$ cat src/rtl/ddr_dac_sequencer_if.sv
// Sample-source handshakes plus the registered ODDR word bus of the DAC sequencer.
// Latency: none (wiring only).
// Backpressure: a_ready/b_ready are driven by the sequencer; sources hold data/valid until accepted.
interface ddr_dac_sequencer_if #(
    parameter int DW = 16
);
    logic [DW-1:0] a_data;
    logic          a_valid;
    logic          a_ready;
    logic [DW-1:0] b_data;
    logic          b_valid;
    logic          b_ready;
    logic [DW-1:0] d1;
    logic [DW-1:0] d2;
    logic          frame;

    // Sample sources / observers of the output word
    modport master (
        output a_data, a_valid, b_data, b_valid,
        input  a_ready, b_ready, d1, d2, frame
    );

    // Sequencer side
    modport slave (
        input  a_data, a_valid, b_data, b_valid,
        output a_ready, b_ready, d1, d2, frame
    );
endinterface

$ cat src/rtl/ddr_dac_sequencer.sv
// Trains, aligns and then streams two sample channels onto the ODDR D1/D2 words.
// Latency: one clk_in cycle from accepted sample to d1/d2.
// Backpressure: readies low in IDLE/TRAIN, joint in ALIGN, always high in RUN (held sample on underflow).
module ddr_dac_sequencer #(
    parameter int DW        = 16,
    parameter int TRAIN_LEN = 64
) (
    input  logic                 clk_in,
    input  logic                 rst_n,
    input  logic                 enable,
    input  logic                 uf_clr,
    output logic [1:0]           state,
    output logic [15:0]          uf_count,
    ddr_dac_sequencer_if.slave   bus
);
    typedef enum logic [1:0] {
        S_IDLE  = 2'd0,
        S_TRAIN = 2'd1,
        S_ALIGN = 2'd2,
        S_RUN   = 2'd3
    } state_e;

    localparam int            CW       = (TRAIN_LEN > 2) ? $clog2(TRAIN_LEN) : 1;
    localparam logic [CW-1:0] CNT_LAST = CW'(TRAIN_LEN - 1);
    localparam logic [DW-1:0] MID      = {1'b1, {(DW-1){1'b0}}};
    localparam logic [DW-1:0] PAT      = {(DW/2){2'b10}};

    state_e        state_q, state_d;
    logic [CW-1:0] cnt_q, cnt_d;
    logic [DW-1:0] d1_q, d1_d;
    logic [DW-1:0] d2_q, d2_d;
    logic          frame_q, frame_d;
    logic [15:0]   uf_q, uf_d;
    logic          rdy;

    // Readies depend only on the registered mode and the current valids
    always_comb begin
        rdy = 1'b0;
        case (state_q)
            S_ALIGN: rdy = bus.a_valid & bus.b_valid;
            S_RUN:   rdy = 1'b1;
            default: rdy = 1'b0;
        endcase
    end

    // Next mode, output words and underflow accounting
    always_comb begin
        state_d = state_q;
        cnt_d   = cnt_q;
        d1_d    = d1_q;
        d2_d    = d2_q;
        frame_d = 1'b0;
        uf_d    = uf_q;
        if (!enable) begin
            // Dropping enable always parks the bus at mid-scale, even over a last RUN handshake
            state_d = S_IDLE;
            cnt_d   = '0;
            d1_d    = MID;
            d2_d    = MID;
        end else begin
            case (state_q)
                S_IDLE: begin
                    state_d = S_TRAIN;
                    cnt_d   = '0;
                    d1_d    = PAT;
                    d2_d    = ~PAT;
                end
                S_TRAIN: begin
                    if (cnt_q == CNT_LAST) begin
                        state_d = S_ALIGN;
                    end else begin
                        cnt_d = cnt_q + 1'b1;
                    end
                end
                S_ALIGN: begin
                    // First pair is only taken when both channels have a sample
                    if (bus.a_valid && bus.b_valid) begin
                        state_d = S_RUN;
                        d1_d    = bus.a_data;
                        d2_d    = bus.b_data;
                        frame_d = 1'b1;
                    end
                end
                default: begin
                    if (bus.a_valid) begin
                        d1_d = bus.a_data;
                    end
                    if (bus.b_valid) begin
                        d2_d = bus.b_data;
                    end
                    // One count per cycle with any missing sample, saturating
                    if ((!bus.a_valid || !bus.b_valid) && (uf_q != 16'hFFFF)) begin
                        uf_d = uf_q + 16'd1;
                    end
                end
            endcase
        end
        if (uf_clr) begin
            uf_d = '0;
        end
    end

    // State and registered outputs
    always_ff @(posedge clk_in or negedge rst_n) begin
        if (!rst_n) begin
            state_q <= S_IDLE;
            cnt_q   <= '0;
            d1_q    <= MID;
            d2_q    <= MID;
            frame_q <= 1'b0;
            uf_q    <= '0;
        end else begin
            state_q <= state_d;
            cnt_q   <= cnt_d;
            d1_q    <= d1_d;
            d2_q    <= d2_d;
            frame_q <= frame_d;
            uf_q    <= uf_d;
        end
    end

    assign bus.a_ready = rdy;
    assign bus.b_ready = rdy;
    assign bus.d1      = d1_q;
    assign bus.d2      = d2_q;
    assign bus.frame   = frame_q;
    assign state       = state_q;
    assign uf_count    = uf_q;
endmodule

$ cat src/flat_wrapper.sv
// flat-port wrapper written by rule: the top's interface ports become plain ports
module ddr_dac_sequencer_flat 
#(
    parameter int DW        = 16,
    parameter int TRAIN_LEN = 64
)
  (clk_in, rst_n, enable, uf_clr, state, uf_count, bus_a_data, bus_a_valid, bus_b_data, bus_b_valid, bus_a_ready, bus_b_ready, bus_d1, bus_d2, bus_frame);
  ddr_dac_sequencer_if #(.DW(DW)) bus_i ();
  input  logic clk_in;
  input  logic rst_n;
  input  logic enable;
  input  logic uf_clr;
  output logic [1:0] state;
  output logic [15:0] uf_count;
  input wire logic [$bits(bus_i.a_data)-1:0] bus_a_data;
  input wire logic [$bits(bus_i.a_valid)-1:0] bus_a_valid;
  input wire logic [$bits(bus_i.b_data)-1:0] bus_b_data;
  input wire logic [$bits(bus_i.b_valid)-1:0] bus_b_valid;
  output wire logic [$bits(bus_i.a_ready)-1:0] bus_a_ready;
  output wire logic [$bits(bus_i.b_ready)-1:0] bus_b_ready;
  output wire logic [$bits(bus_i.d1)-1:0] bus_d1;
  output wire logic [$bits(bus_i.d2)-1:0] bus_d2;
  output wire logic [$bits(bus_i.frame)-1:0] bus_frame;
  assign bus_i.a_data = bus_a_data;
  assign bus_i.a_valid = bus_a_valid;
  assign bus_i.b_data = bus_b_data;
  assign bus_i.b_valid = bus_b_valid;
  assign bus_a_ready = bus_i.a_ready;
  assign bus_b_ready = bus_i.b_ready;
  assign bus_d1 = bus_i.d1;
  assign bus_d2 = bus_i.d2;
  assign bus_frame = bus_i.frame;
  ddr_dac_sequencer #(.DW(DW), .TRAIN_LEN(TRAIN_LEN)) u_core (.clk_in(clk_in), .rst_n(rst_n), .enable(enable), .uf_clr(uf_clr), .state(state), .uf_count(uf_count), .bus(bus_i));
endmodule
$ cat config.mk
export PLATFORM = asap7
export DESIGN_NAME = ddr_dac_sequencer_flat
export DESIGN_NICKNAME = d
export VERILOG_FILES = /design/src/rtl/ddr_dac_sequencer_if.sv /design/src/rtl/ddr_dac_sequencer.sv /design/src/flat_wrapper.sv
export SDC_FILE = /design/constraint.sdc
export NUM_CORES = 1
export LEC_CHECK = 0
export BUFFER_PORTS_ARGS = -buffer_cell BUFx2_ASAP7_75t_R
export CAP_MARGIN = 20
export CELL_PAD_IN_SITES_DETAIL_PLACEMENT = 1
export CELL_PAD_IN_SITES_GLOBAL_PLACEMENT = 1
export CORE_UTILIZATION = 38
export CORNER = TC
export CTS_CLUSTER_DIAMETER = 8
export DETAILED_ROUTE_END_ITERATION = 16
export HOLD_SLACK_MARGIN = 3.0
export PLACE_DENSITY = 0.76
export SLEW_MARGIN = 10
export SYNTH_ARGS = -nofsm -noshare
export SYNTH_HDL_FRONTEND = slang
export SYNTH_SLANG_ARGS = --single-unit
$ cat constraint.sdc
# times in ps, capacitances in fF
create_clock -name clk_in -period 270 [get_ports clk_in]
set_input_delay 54 -clock clk_in [delete_from_list [all_inputs] [get_ports clk_in]]
set_output_delay 54 -clock clk_in [all_outputs]
set_load 1 [all_outputs]
==> results of run 1 <==
-- Yosys cell counts --
library cell and instances:
AND2x2 7, AND3x1 22, AND3x2 1, AND4x1 2
AO21x1 35, AO21x2 1, AO31x2 1, AO32x1 1
AOI211x1 1, AOI21x1 7, BUFx2 12, BUFx3 3
BUFx6f 2, DFFASRHQNx1 57, INVx1 57, NAND2x1 4
NOR2x1 5, NOR3x1 3, OA211x2 22, OA21x2 10
OAI21x1 9, OR2x2 2, OR2x4 1, OR3x1 12
OR4x1 8, OR4x2 2, OR5x1 1, TIEHIx1 1
XNOR2x1 1, XNOR2x2 3
-- routing by layer --
layer | global-route usage, % | part of all wire [%] | wire, µm | vias up
M1 | - | - | - | 1330
M2 | 19.1 | 37 | 402 | 1962
M3 | 17.2 | 48 | 523 | 208
M4 | 3.31 | 10 | 108 | 59
M5 | 3.20 | 4.4 | 48 | 0
M6 | 0 | 0 | 0 | 0
M7 | 0 | 0 | 0 | -
-- area by class of cell --
cell class | count | area [µm²] | area share [%]
multi-input combinational | 161 | 16.5 | 27.9
sequential | 57 | 21.6 | 36.5
clock buffer | 12 | 1.08 | 1.82
timing repair buffer | 152 | 12.4 | 21.0
tap | 76 | 2.22 | 3.75
inverter | 57 | 2.54 | 4.29
tie | 57 | 2.49 | 4.22
clock inverter | 4 | 0.321 | 0.542
-- metrics by stage --
step,cells,hold slack [ps],power [W]
after floorplan,349,27.3,0.000245
after global placement,541,57.6,0.000283
after detailed placement,541,58.4,0.000284
after CTS,566,4.78,0.000446
after global routing,576,10.2,0.000464
final,576,17.3,0.000446
-- worst min path at each step --
stage	slack, ps	to	start
after floorplan	27	u_core.bus.d1[15]$_DFFE_PN1P_	rst_n
final	17	u_core.bus.d2[7]$_DFFE_PN0P_	bus_b_data[7]
after CTS	5	u_core.uf_count[15]$_DFFE_PN0P_	uf_clr
after global routing	10	u_core.bus.d2[7]$_DFFE_PN0P_	bus_b_data[7]
after detailed placement	58	u_core.bus.d2[15]$_DFFE_PN1P_	u_core.bus.d2[15]$_DFFE_PN1P_
after global placement	58	u_core.bus.d2[15]$_DFFE_PN1P_	u_core.bus.d2[15]$_DFFE_PN1P_
-- kinds of logic (layout without fill, tap and decap cells) --
family	count (synthesis)	after routing	share of synthesized area, %
other	1	57	0.104
AO/OA/AOI/OAI	87	87	21.8
XOR/XNOR	4	4	1.56
AND/OR/NAND/NOR	70	70	15.8
buffers and inverters	74	225	9.34
flip-flops	57	57	51.5
-- power breakdown --
part	total, W	internal, W	switching (W)
Combinational	0.000100	0.0000475	0.0000526
Sequential	0.000181	0.000176	0.00000516
Clock	0.000164	0.0000682	0.0000963
-- repair_timing --
action / 4_1_cts / 5_1_grt
pin swaps: 10 / 11
setup endpoints to repair: 23 / 47
hold buffers: 0 / 2
resized for setup: 4 / 8
setup buffers: 9 / 7
cloned: 0 / 1
hold endpoints to repair: 0 / 3
-- worst register-to-register path: cells and delay by family, from the launching register on --
| family | cells | stage delay [ps] |
|---|---|---|
| compound gates | 2 | 68 |
| buf+inv | 3 | 82 |
| simple gates | 3 | 53 |
| flops | 1 | 65 |
-- flip-flops by register name, indices dropped and copies added (netlist names) --
| signal | cells |
|---|---|
| u_core.bus.frame | 1 |
| u_core.cnt_q | 6 |
| u_core.bus.d1 | 16 |
| u_core.state | 2 |
| u_core.bus.d2 | 16 |
| u_core.uf_count | 16 |
==> out/results.tsv, run 1 <==
stage	metric	value	unit
worst_setup_path	r2r-start	u_core.state[1]$_DFFE_PN0P_	
floorplanning	start_util	39.1	%
placement	place.gp.congestion	0.523	
floorplanning	rows	38	
sta	hold_violations	0	
power	p_leak	48.7	nW
floorplanning	core	107	µm²
synthesis	synth_largest_area_cell	DFFASRHQNx1	
clock_network	cts-root-buf	BUFx2	
synthesis	synth.avg_cell_area	0.143	µm²
synthesis	syn_area	42.0	µm²
sta	timing.fmax	3510	MHz
final_layout	layout_commonest_cell	BUFx2	
global_routing	grt_usage	8.71	%
clock_network	numCtsBuffers	9	
drt	drc_errors	0	
clock_network	clock_latency	63	ps
final_layout	fin_util	55.0	%
synthesis	synth.area.top_cells	DFFASRHQNx1, AO21x1, OA211x2	
worst_setup_path	cp-startpoint	u_core.state[1]$_DFFE_PN0P_	
clock_network	cts_max_level	3	
worst_setup_path	path_max_fanout	13	
clock_network	clock_sinks	57	
worst_setup_path	crit_arrival	330	ps
sta	finalWorstSetupSlack	-14.6	ps
power	power.density	7540	nW/µm²
drt	drt_iter0_drc	56	
floorplanning	fp.dieW	12.5	µm
final_layout	layout.nets	533	
drt	via_per_inst	6.18	
worst_setup_path	r2r_slack	-15	ps
sta	skew	6.29	ps
placement	dpl_cell_area	55.8	µm²
placement	place_hpwl	817	µm
sta	relSlewSlack	60.9	%
worst_setup_path	critical_path.top_delay_family	buffers and inverters	
worst_setup_path	critPathRequiredTime	316	ps
final_layout	area_growth	40.8	%
sta	tns	-168	ps
floorplanning	fp.dieH	12.5	µm
drt	drt_wl_total	1.08	mm
outcome	run_status	finished with violations	
synthesis	synth_cell_types	30	
outcome	violations	negative setup slack	
worst_setup_path	reg2reg_depth	8	
drt	antenna_left	0	
worst_setup_path	slowest_delay	65	ps
worst_setup_path	critPathKind	register to register	
clock_network	clk_path_buf_depth	2	
power	ir_drop	0.00332	V
synthesis	netlist_instances	293	
synthesis	synth_seq_cells	57	
global_routing	grt_pass1_vias	3435	
floorplanning	dieArea	157	µm²
worst_setup_path	cp_cell_sequence	BUFx3 > BUFx3 > NAND2x2 > NAND2x1 > AO21x1 > BUFx3 > AND3x1 > AO21x1	
sta	worstMarginPinSlew	125	ps
synthesis	ys_warn_count	1	
drt	wl_per_cell	1.88	µm
floorplanning	io_pins	91	
worst_setup_path	worst-path-buf-inv	3	
final_layout	drive_gt1_share	44.6	%
min_path	hold_depth	3	
placement	port_buffers	90	
worst_setup_path	end_kind	register	
final_layout	fin_area	59.1	µm²
clock_network	cts_tree	done	
sta	rsz0062_at_grt	yes	
final_layout	layout_common_cells	BUFx2, DFFASRHQNx1, TIEHIx1	
min_path	hold_path.class	input port to register	
drt	vias	3559	
worst_setup_path	slowest_stage	DFFASRHQNx1	
final_layout	diodes	0	
run	cap_violations	0	
synthesis	synth_top_area_share	51.5	%
worst_setup_path	cp-start-kind	register	
final_layout	fillers	821	
sta	post-route-period-util	105	%
placement	place_ws	-12.7	ps
worst_setup_path	crit_cells	8	
sta	finalSetupViolCount	22	
global_routing	grt_overflow	0	
sta	fin_crit	285	ps
worst_setup_path	crit_end	u_core.bus.d2[13]$_DFFE_PN0P_	
global_routing	grt_max_degree	26	
synthesis	yosysSeqAreaShare	51.5	%
drt	drtPass1Iterations	4	
worst_setup_path	cpMostUsedCell	BUFx3	
worst_setup_path	reg2reg_to	u_core.bus.d2[13]$_DFFE_PN0P_	
sta	slew_violations	0	
global_routing	grt_pass1_wl	1.70	mm
clock_network	cts.clk_slew.worst_paths	32	ps
Note: power is estimated with default switching activity, not from simulation.
==> run 2: changes to the inputs <==
ABC_AREA = 1   (was unset)
CORE_UTILIZATION = 39   (was 38)
PLACE_DENSITY = 0.77   (was 0.76)
SLEW_MARGIN = unset   (was 10)
==> out/results.tsv, run 2 <==
stage	metric	value	unit	change
worst_setup_path	reg2reg_to	u_core.uf_count[14]$_DFFE_PN0P_		was u_core.bus.d2[13]$_DFFE_PN0P_
final_layout	drive_gt1_share	31.9	%	was 44.6%
synthesis	syn_area	50.2	µm²	was 42.0 µm²
drt	drc_errors	0		unchanged
worst_setup_path	slowest_stage	DFFASRHQNx1		unchanged
worst_setup_path	path_max_fanout	4		was 13
synthesis	yosysSeqAreaShare	43.1	%	was 51.5%
worst_setup_path	r2r-start	u_core.uf_count[2]$_DFFE_PN0P_		was u_core.state[1]$_DFFE_PN0P_
min_path	min_to	u_core.bus.d1[2]$_DFFE_PN0P_		was u_core.bus.d2[7]$_DFFE_PN0P_
drt	antenna_left	0		unchanged
synthesis	synth_cell_types	29		was 30
global_routing	grt_usage	7.74	%	was 8.71%
floorplanning	rows	41		was 38
clock_network	clk_path_buf_depth	2		unchanged
sta	hold_violations	0		unchanged
outcome	run_status	finished, final reports clean		was finished with violations
floorplanning	fp.dieH	13.3	µm	was 12.5 µm
run	cap_violations	0		unchanged
placement	place.gp.congestion	0.520		was 0.523
synthesis	postSynth.asyncResetShare	100	%	unchanged
floorplanning	start_util	40.2	%	was 39.1%
sta	holdWs	12.7	ps	was 17.3 ps
min_path	hold_depth	3		unchanged
worst_setup_path	slowest_delay	75	ps	was 65 ps
clock_network	cts_tree	done		unchanged
synthesis	synth.area.top_cells	DFFASRHQNx1, NAND2x1, OAI21x1		was DFFASRHQNx1, AO21x1, OA211x2
sta	fin_crit	263	ps	was 285 ps
sta	relSlewSlack	67.6	%	was 60.9%
synthesis	ys.flop_type	DFFASRHQNx1		unchanged
placement	place_hpwl	844	µm	was 817 µm
min_path	hp-start	bus_a_data[2]		was bus_b_data[7]
worst_setup_path	end_kind	primary output		was register
sta	post-route-period-util	97.4	%	was 105%
clock_network	cts-root-buf	BUFx4		was BUFx2
floorplanning	core	125	µm²	was 107 µm²
worst_setup_path	cp-start-kind	register		unchanged
min_path	hold_path.class	input port to register		unchanged
clock_network	cts.clk_slew.worst_paths	22	ps	was 32 ps
floorplanning	fp.dieW	13.3	µm	was 12.5 µm
final_layout	layout_commonest_cell	BUFx2		unchanged
synthesis	yosysMostFrequentCell	NAND2x1		
sta	tns	0	ps	was -168 ps
synthesis	netlist_instances	380		was 293
final_layout	area_growth	32.6	%	was 40.8%
worst_setup_path	reg2reg_depth	9		was 8
final_layout	fin_cells	653		was 576
synthesis	synth_seq_cells	57		unchanged
sta	skew	3.83	ps	was 6.29 ps
synthesis	synth_largest_area_cell	DFFASRHQNx1		unchanged
worst_setup_path	critPathRequiredTime	216	ps	was 316 ps
synthesis	synth.avg_cell_area	0.132	µm²	was 0.143 µm²
final_layout	layout_common_cells	BUFx2, NAND2x1, INVx1		was BUFx2, DFFASRHQNx1, TIEHIx1
sta	worstMarginPinSlew	104	ps	was 125 ps
sta	slew_violations	0		unchanged
final_layout	layout.nets	605		was 533
sta	finalWorstSetupSlack	7.01	ps	was -14.6 ps
floorplanning	dieArea	178	µm²	was 157 µm²
drt	via_per_inst	5.74		was 6.18
global_routing	grt_pass1_vias	3817		was 3435
sta	timing.fmax	3800	MHz	was 3510 MHz
sta	finalSetupViolCount	0		was 22
drt	drt_wl_total	1.07	mm	was 1.08 mm
worst_setup_path	cp_cell_sequence	NOR2x1 > AO21x1 > BUFx3		was BUFx3 > BUFx3 > NAND2x2 > NAND2x1 > AO21x1 > BUFx3 > AND3x1 > AO21x1
clock_network	clock_sinks	57		unchanged
global_routing	grt_overflow	0		unchanged
worst_setup_path	r2r_slack	7	ps	was -15 ps
drt	wl_per_cell	1.64	µm	was 1.88 µm
drt	drtPass1Iterations	4		unchanged
global_routing	grt_pass1_wl	1.77	mm	was 1.70 mm
clock_network	numCtsBuffers	9		unchanged
synthesis	synth_top_area_share	43.1	%	was 51.5%
worst_setup_path	crit_arrival	209	ps	was 330 ps
placement	port_buffers	90		unchanged
sta	rsz0062_at_grt	yes		unchanged
final_layout	diodes	0		unchanged
synthesis	synth_top_cells_by_count	NAND2x1, INVx1, OAI21x1, DFFASRHQNx1, NOR2x1		was DFFASRHQNx1, INVx1, AO21x1, AND3x1, OA211x2
power	ir_drop	0.00388	V	was 0.00332 V
clock_network	clock_latency	61	ps	was 63 ps
clock_network	cts_max_level	3		unchanged
placement	dp.cells	629		was 541
power	power.density	7390	nW/µm²	was 7540 nW/µm²
power	p_leak	51.8	nW	was 48.7 nW
global_routing	grt_max_degree	27		was 26
drt	drt_iter0_drc	72		was 56
synthesis	ys_warn_count	1		unchanged
placement	place_ws	2.52	ps	was -12.7 ps
worst_setup_path	critPathKind	register to primary output		was register to register
floorplanning	io_pins	91		unchanged
power	total_power	0.000492	W	was 0.000446 W
drt	vias	3751		was 3559
-- run 2: report_power, final --
group | total [W] | internal [W] | switching [W]
Sequential | 0.000180 | 0.000176 | 0.00000401
Clock | 0.000206 | 0.000108 | 0.0000974
Combinational | 0.000106 | 0.0000406 | 0.0000656
-- run 2: routing by layer --
metal  GRT usage (%)  vias to the layer above  wire (µm)
M7                 0                        -          0
M2              16.1                     2039        391
M3              15.7                      170        548
M5              4.31                        0         64
M1                 -                     1475          -
M6                 0                        0          0
M4              2.01                       67         70
-- run 2: what timing repair did --
action / in CTS / in global routing
endpoints found under the setup margin: 2 / 7
resized for setup: 2 / 5
gates cloned: 0 / 1
pin swaps: 1 / 5
setup buffers: 1 / 7
hold endpoints to repair: 4 / 0
hold buffers: 1 / 0
-- run 2: how the worst max path moves through the flow --
stage / start / end / slack, ps / cells past startpoint
floorplan: u_core.uf_count[1]$_DFFE_PN0P_ / u_core.uf_count[1]$_DFFE_PN0P_ / -6 / 8
global placement: u_core.uf_count[2]$_DFFE_PN0P_ / u_core.uf_count[11]$_DFFE_PN0P_ / 4 / 8
detailed placement: u_core.uf_count[2]$_DFFE_PN0P_ / u_core.uf_count[2]$_DFFE_PN0P_ / 3 / 9
CTS: u_core.uf_count[2]$_DFFE_PN0P_ / u_core.uf_count[10]$_DFFE_PN0P_ / 1 / 9
global route: u_core.uf_count[2]$_DFFE_PN0P_ / u_core.uf_count[11]$_DFFE_PN0P_ / -4 / 8
finish: u_core.state[1]$_DFFE_PN0P_ / bus_b_ready / 7 / 3
-- run 2: logic make-up after synthesis --
| family | count (synthesis) | share of synthesized area [%] |
|---|---|---|
| AND/OR/NAND/NOR | 139 | 26.0 |
| buffers and inverters | 93 | 10.0 |
| AO/OA/AOI/OAI | 86 | 19.5 |
| flip-flops | 57 | 43.1 |
| XOR/XNOR | 4 | 1.28 |
| other | 1 | 0.0872 |
-- run 2: through the flow --
| stage | area, µm² | utilization (%) |
|---|---|---|
| 4_1_cts | 65.6 | 52.5 |
| 3_3_place_gp | 63.7 | 51.0 |
| 2_1_floorplan | 52.6 | - |
| 3_5_place_dp | 63.7 | 51.0 |
| 5_1_grt | 66.5 | 53.3 |
| 6_report | 66.5 | 53.3 |
-- run 2: cell type report --
cell class / instances / area [µm²]
fillers: 933 / 58.4
multi-input cells: 229 / 23.7
flip-flops and latches: 57 / 21.6
repair buffers: 137 / 11.1
inverters: 76 / 3.46
tie cells: 57 / 2.49
well taps: 82 / 2.39
clock buffers: 12 / 1.50
clock inverters: 3 / 0.262
-- run 2: worst max-delay path, delay by kind of cell, from the launching register on --
kind | cells | cell delay (ps)
buffers and inverters | 1 | 21
DFF | 1 | 75
and+or+nand+nor | 1 | 21
AOI/OAI and AO/OA | 1 | 30
==> run 3: changes to the inputs <==
PLACE_DENSITY = unset   (was 0.77)
PLACE_DENSITY_LB_ADDON = 0.1   (was unset)
RECOVER_POWER = 50   (was unset)
==> out/results.tsv, run 3 (synthesis gave the netlist of run 2 again) <==
stage	metric	value	unit	change
outcome	run_status	finished, final reports clean		unchanged
final_layout	layout_commonest_cell	BUFx2		unchanged
worst_setup_path	critPathRequiredTime	311	ps	was 216 ps
worst_setup_path	critPathKind	register to register		was register to primary output
worst_setup_path	cp-start-kind	register		unchanged
power	p_leak	50.7	nW	was 51.8 nW
sta	relSlewSlack	62.1	%	was 67.6%
clock_network	cts-root-buf	BUFx4		unchanged
drt	via_per_inst	5.63		was 5.74
floorplanning	dieArea	178	µm²	unchanged
drt	wl_m4	78	µm	was 70 µm
final_layout	drive_gt1_share	30.9	%	was 31.9%
run	cap_violations	0		unchanged
sta	skew	3.13	ps	was 3.83 ps
clock_network	clock_latency	61	ps	about the same
global_routing	grt_max_degree	33		was 27
final_layout	fillers	935		was 933
final_layout	diodes	0		unchanged
sta	fin_crit	258	ps	was 263 ps
sta	tns	0	ps	unchanged
drt	drtPass1Iterations	4		unchanged
placement	port_buffers	90		unchanged
min_path	hold_path.class	input port to register		unchanged
clock_network	cts.clk_slew.worst_paths	19	ps	was 22 ps
drt	wl_m2	401	µm	was 391 µm
final_layout	fin_util	52.7	%	was 53.3%
final_layout	layout_common_cells	BUFx2, NAND2x1, INVx1		unchanged
sta	timing.fmax	3880	MHz	was 3800 MHz
sta	hold_violations	0		unchanged
drt	antenna_left	0		unchanged
floorplanning	core	125	µm²	unchanged
sta	post-route-period-util	95.5	%	was 97.4%
floorplanning	fp.dieH	13.3	µm	unchanged
sta	slew_violations	0		unchanged
floorplanning	io_pins	91		unchanged
global_routing	grt_usage	7.61	%	was 7.74%
worst_setup_path	crit_arrival	299	ps	was 209 ps
global_routing	grt_pass1_wl	1.72	mm	was 1.77 mm
final_layout	area_growth	31.2	%	was 32.6%
sta	rsz0062_at_grt	no		was yes
global_routing	grt_pass1_vias	3737		was 3817
global_routing	grt_overflow	0		unchanged
clock_network	clk_path_buf_depth	2		unchanged
floorplanning	rows	41		unchanged
drt	route.m3.wl	501	µm	was 548 µm
final_layout	layout.nets	601		was 605
drt	highest_layer	M5		unchanged
placement	place.gp.congestion	0.520		about the same
worst_setup_path	end_kind	register		was primary output
power	power.density	7110	nW/µm²	was 7390 nW/µm²
drt	vias	3650		was 3751
sta	finalSetupViolCount	0		unchanged
power	ir_drop	0.00382	V	was 0.00388 V
drt	drt_wl_total	1.04	mm	was 1.07 mm
drt	wl_per_cell	1.60	µm	was 1.64 µm
floorplanning	fp.dieW	13.3	µm	unchanged
placement	place_hpwl	833	µm	was 844 µm
clock_network	cts_tree	done		unchanged
clock_network	numCtsBuffers	9		unchanged
sta	worstMarginPinSlew	121	ps	was 104 ps
clock_network	cts_max_level	3		unchanged
clock_network	clock_sinks	57		unchanged
worst_setup_path	path_max_fanout	32		was 4
drt	drc_errors	0		unchanged
drt	drt_iter0_drc	44		was 72
floorplanning	start_util	40.2	%	unchanged
[run 3: area by class of cell]
type | count | area, µm² | area share (%)
clock buffer | 12 | 1.37 | 2.08
sequential | 57 | 21.6 | 32.8
tie | 57 | 2.49 | 3.79
tap | 82 | 2.39 | 3.63
timing repair buffer | 133 | 10.7 | 16.3
multi-input combinational | 229 | 23.6 | 35.9
inverter | 76 | 3.46 | 5.25
clock inverter | 2 | 0.160 | 0.244
[run 3: repair_timing]
item | CTS | global route
endpoints found under the hold margin | 0 | 2
resized for setup | 0 | 2
setup buffers | 2 | 6
pin swaps | 1 | 1
setup endpoints to repair | 2 | 4
hold buffers | 0 | 1
[run 3: worst paths after layout]
kind / from / to / slack, ps / depth (start not counted)
setup / recovery: u_core.state[1]$_DFFE_PN0P_ / u_core.bus.d2[7]$_DFFE_PN0P_ / 12 / 6
setup reg to reg: u_core.state[1]$_DFFE_PN0P_ / u_core.bus.d2[7]$_DFFE_PN0P_ / 12 / 6
hold / removal: bus_b_data[5] / u_core.bus.d2[5]$_DFFE_PN0P_ / 14 / 3
min in group asynchronous: rst_n / u_core.bus.d1[2]$_DFFE_PN0P_ / 18 / 2
max in group asynchronous: rst_n / u_core.cnt_q[0]$_DFFE_PN0P_ / 138 / 3
hold reg to reg: u_core.cnt_q[4]$_DFFE_PN0P_ / u_core.cnt_q[4]$_DFFE_PN0P_ / 58 / 1
[run 3: worst max-delay path, stage by stage, from the launching register on]
cell	delay (ps)
DFFASRHQNx1	73
INVx2	21
AND4x1	43
OR3x1	24
BUFx10	33
NAND2x1	19
OAI21x1	10
[run 3: power breakdown]
part | total [W] | internal [W] | switching, W
Sequential | 0.000180 | 0.000176 | 0.00000401
Clock | 0.000183 | 0.0000942 | 0.0000893
Combinational | 0.000104 | 0.0000395 | 0.0000649
[run 3: layer usage]
metal | vias to the layer above | GRT usage (%)
M1 | 1466 | -
M4 | 63 | 2.44
M2 | 1948 | 16.4
M6 | 0 | 0
M5 | 0 | 3.92
M3 | 173 | 14.8
M7 | - | 0
[run 3: through the flow]
step | std cells | cell area (µm²) | total power [W] | hold WS, ps | setup slack, ps
floorplan | 436 | 52.6 | 0.000251 | 27.3 | -6.30
global placement | 626 | 63.5 | 0.000289 | 56.8 | 10.9
detailed placement | 626 | 63.5 | 0.000290 | 57.4 | 2.83
CTS | 641 | 65.1 | 0.000475 | 5.29 | 4.19
global route | 648 | 65.8 | 0.000488 | 9.79 | 0.902
finish | 648 | 65.8 | 0.000468 | 14.4 | 12.2
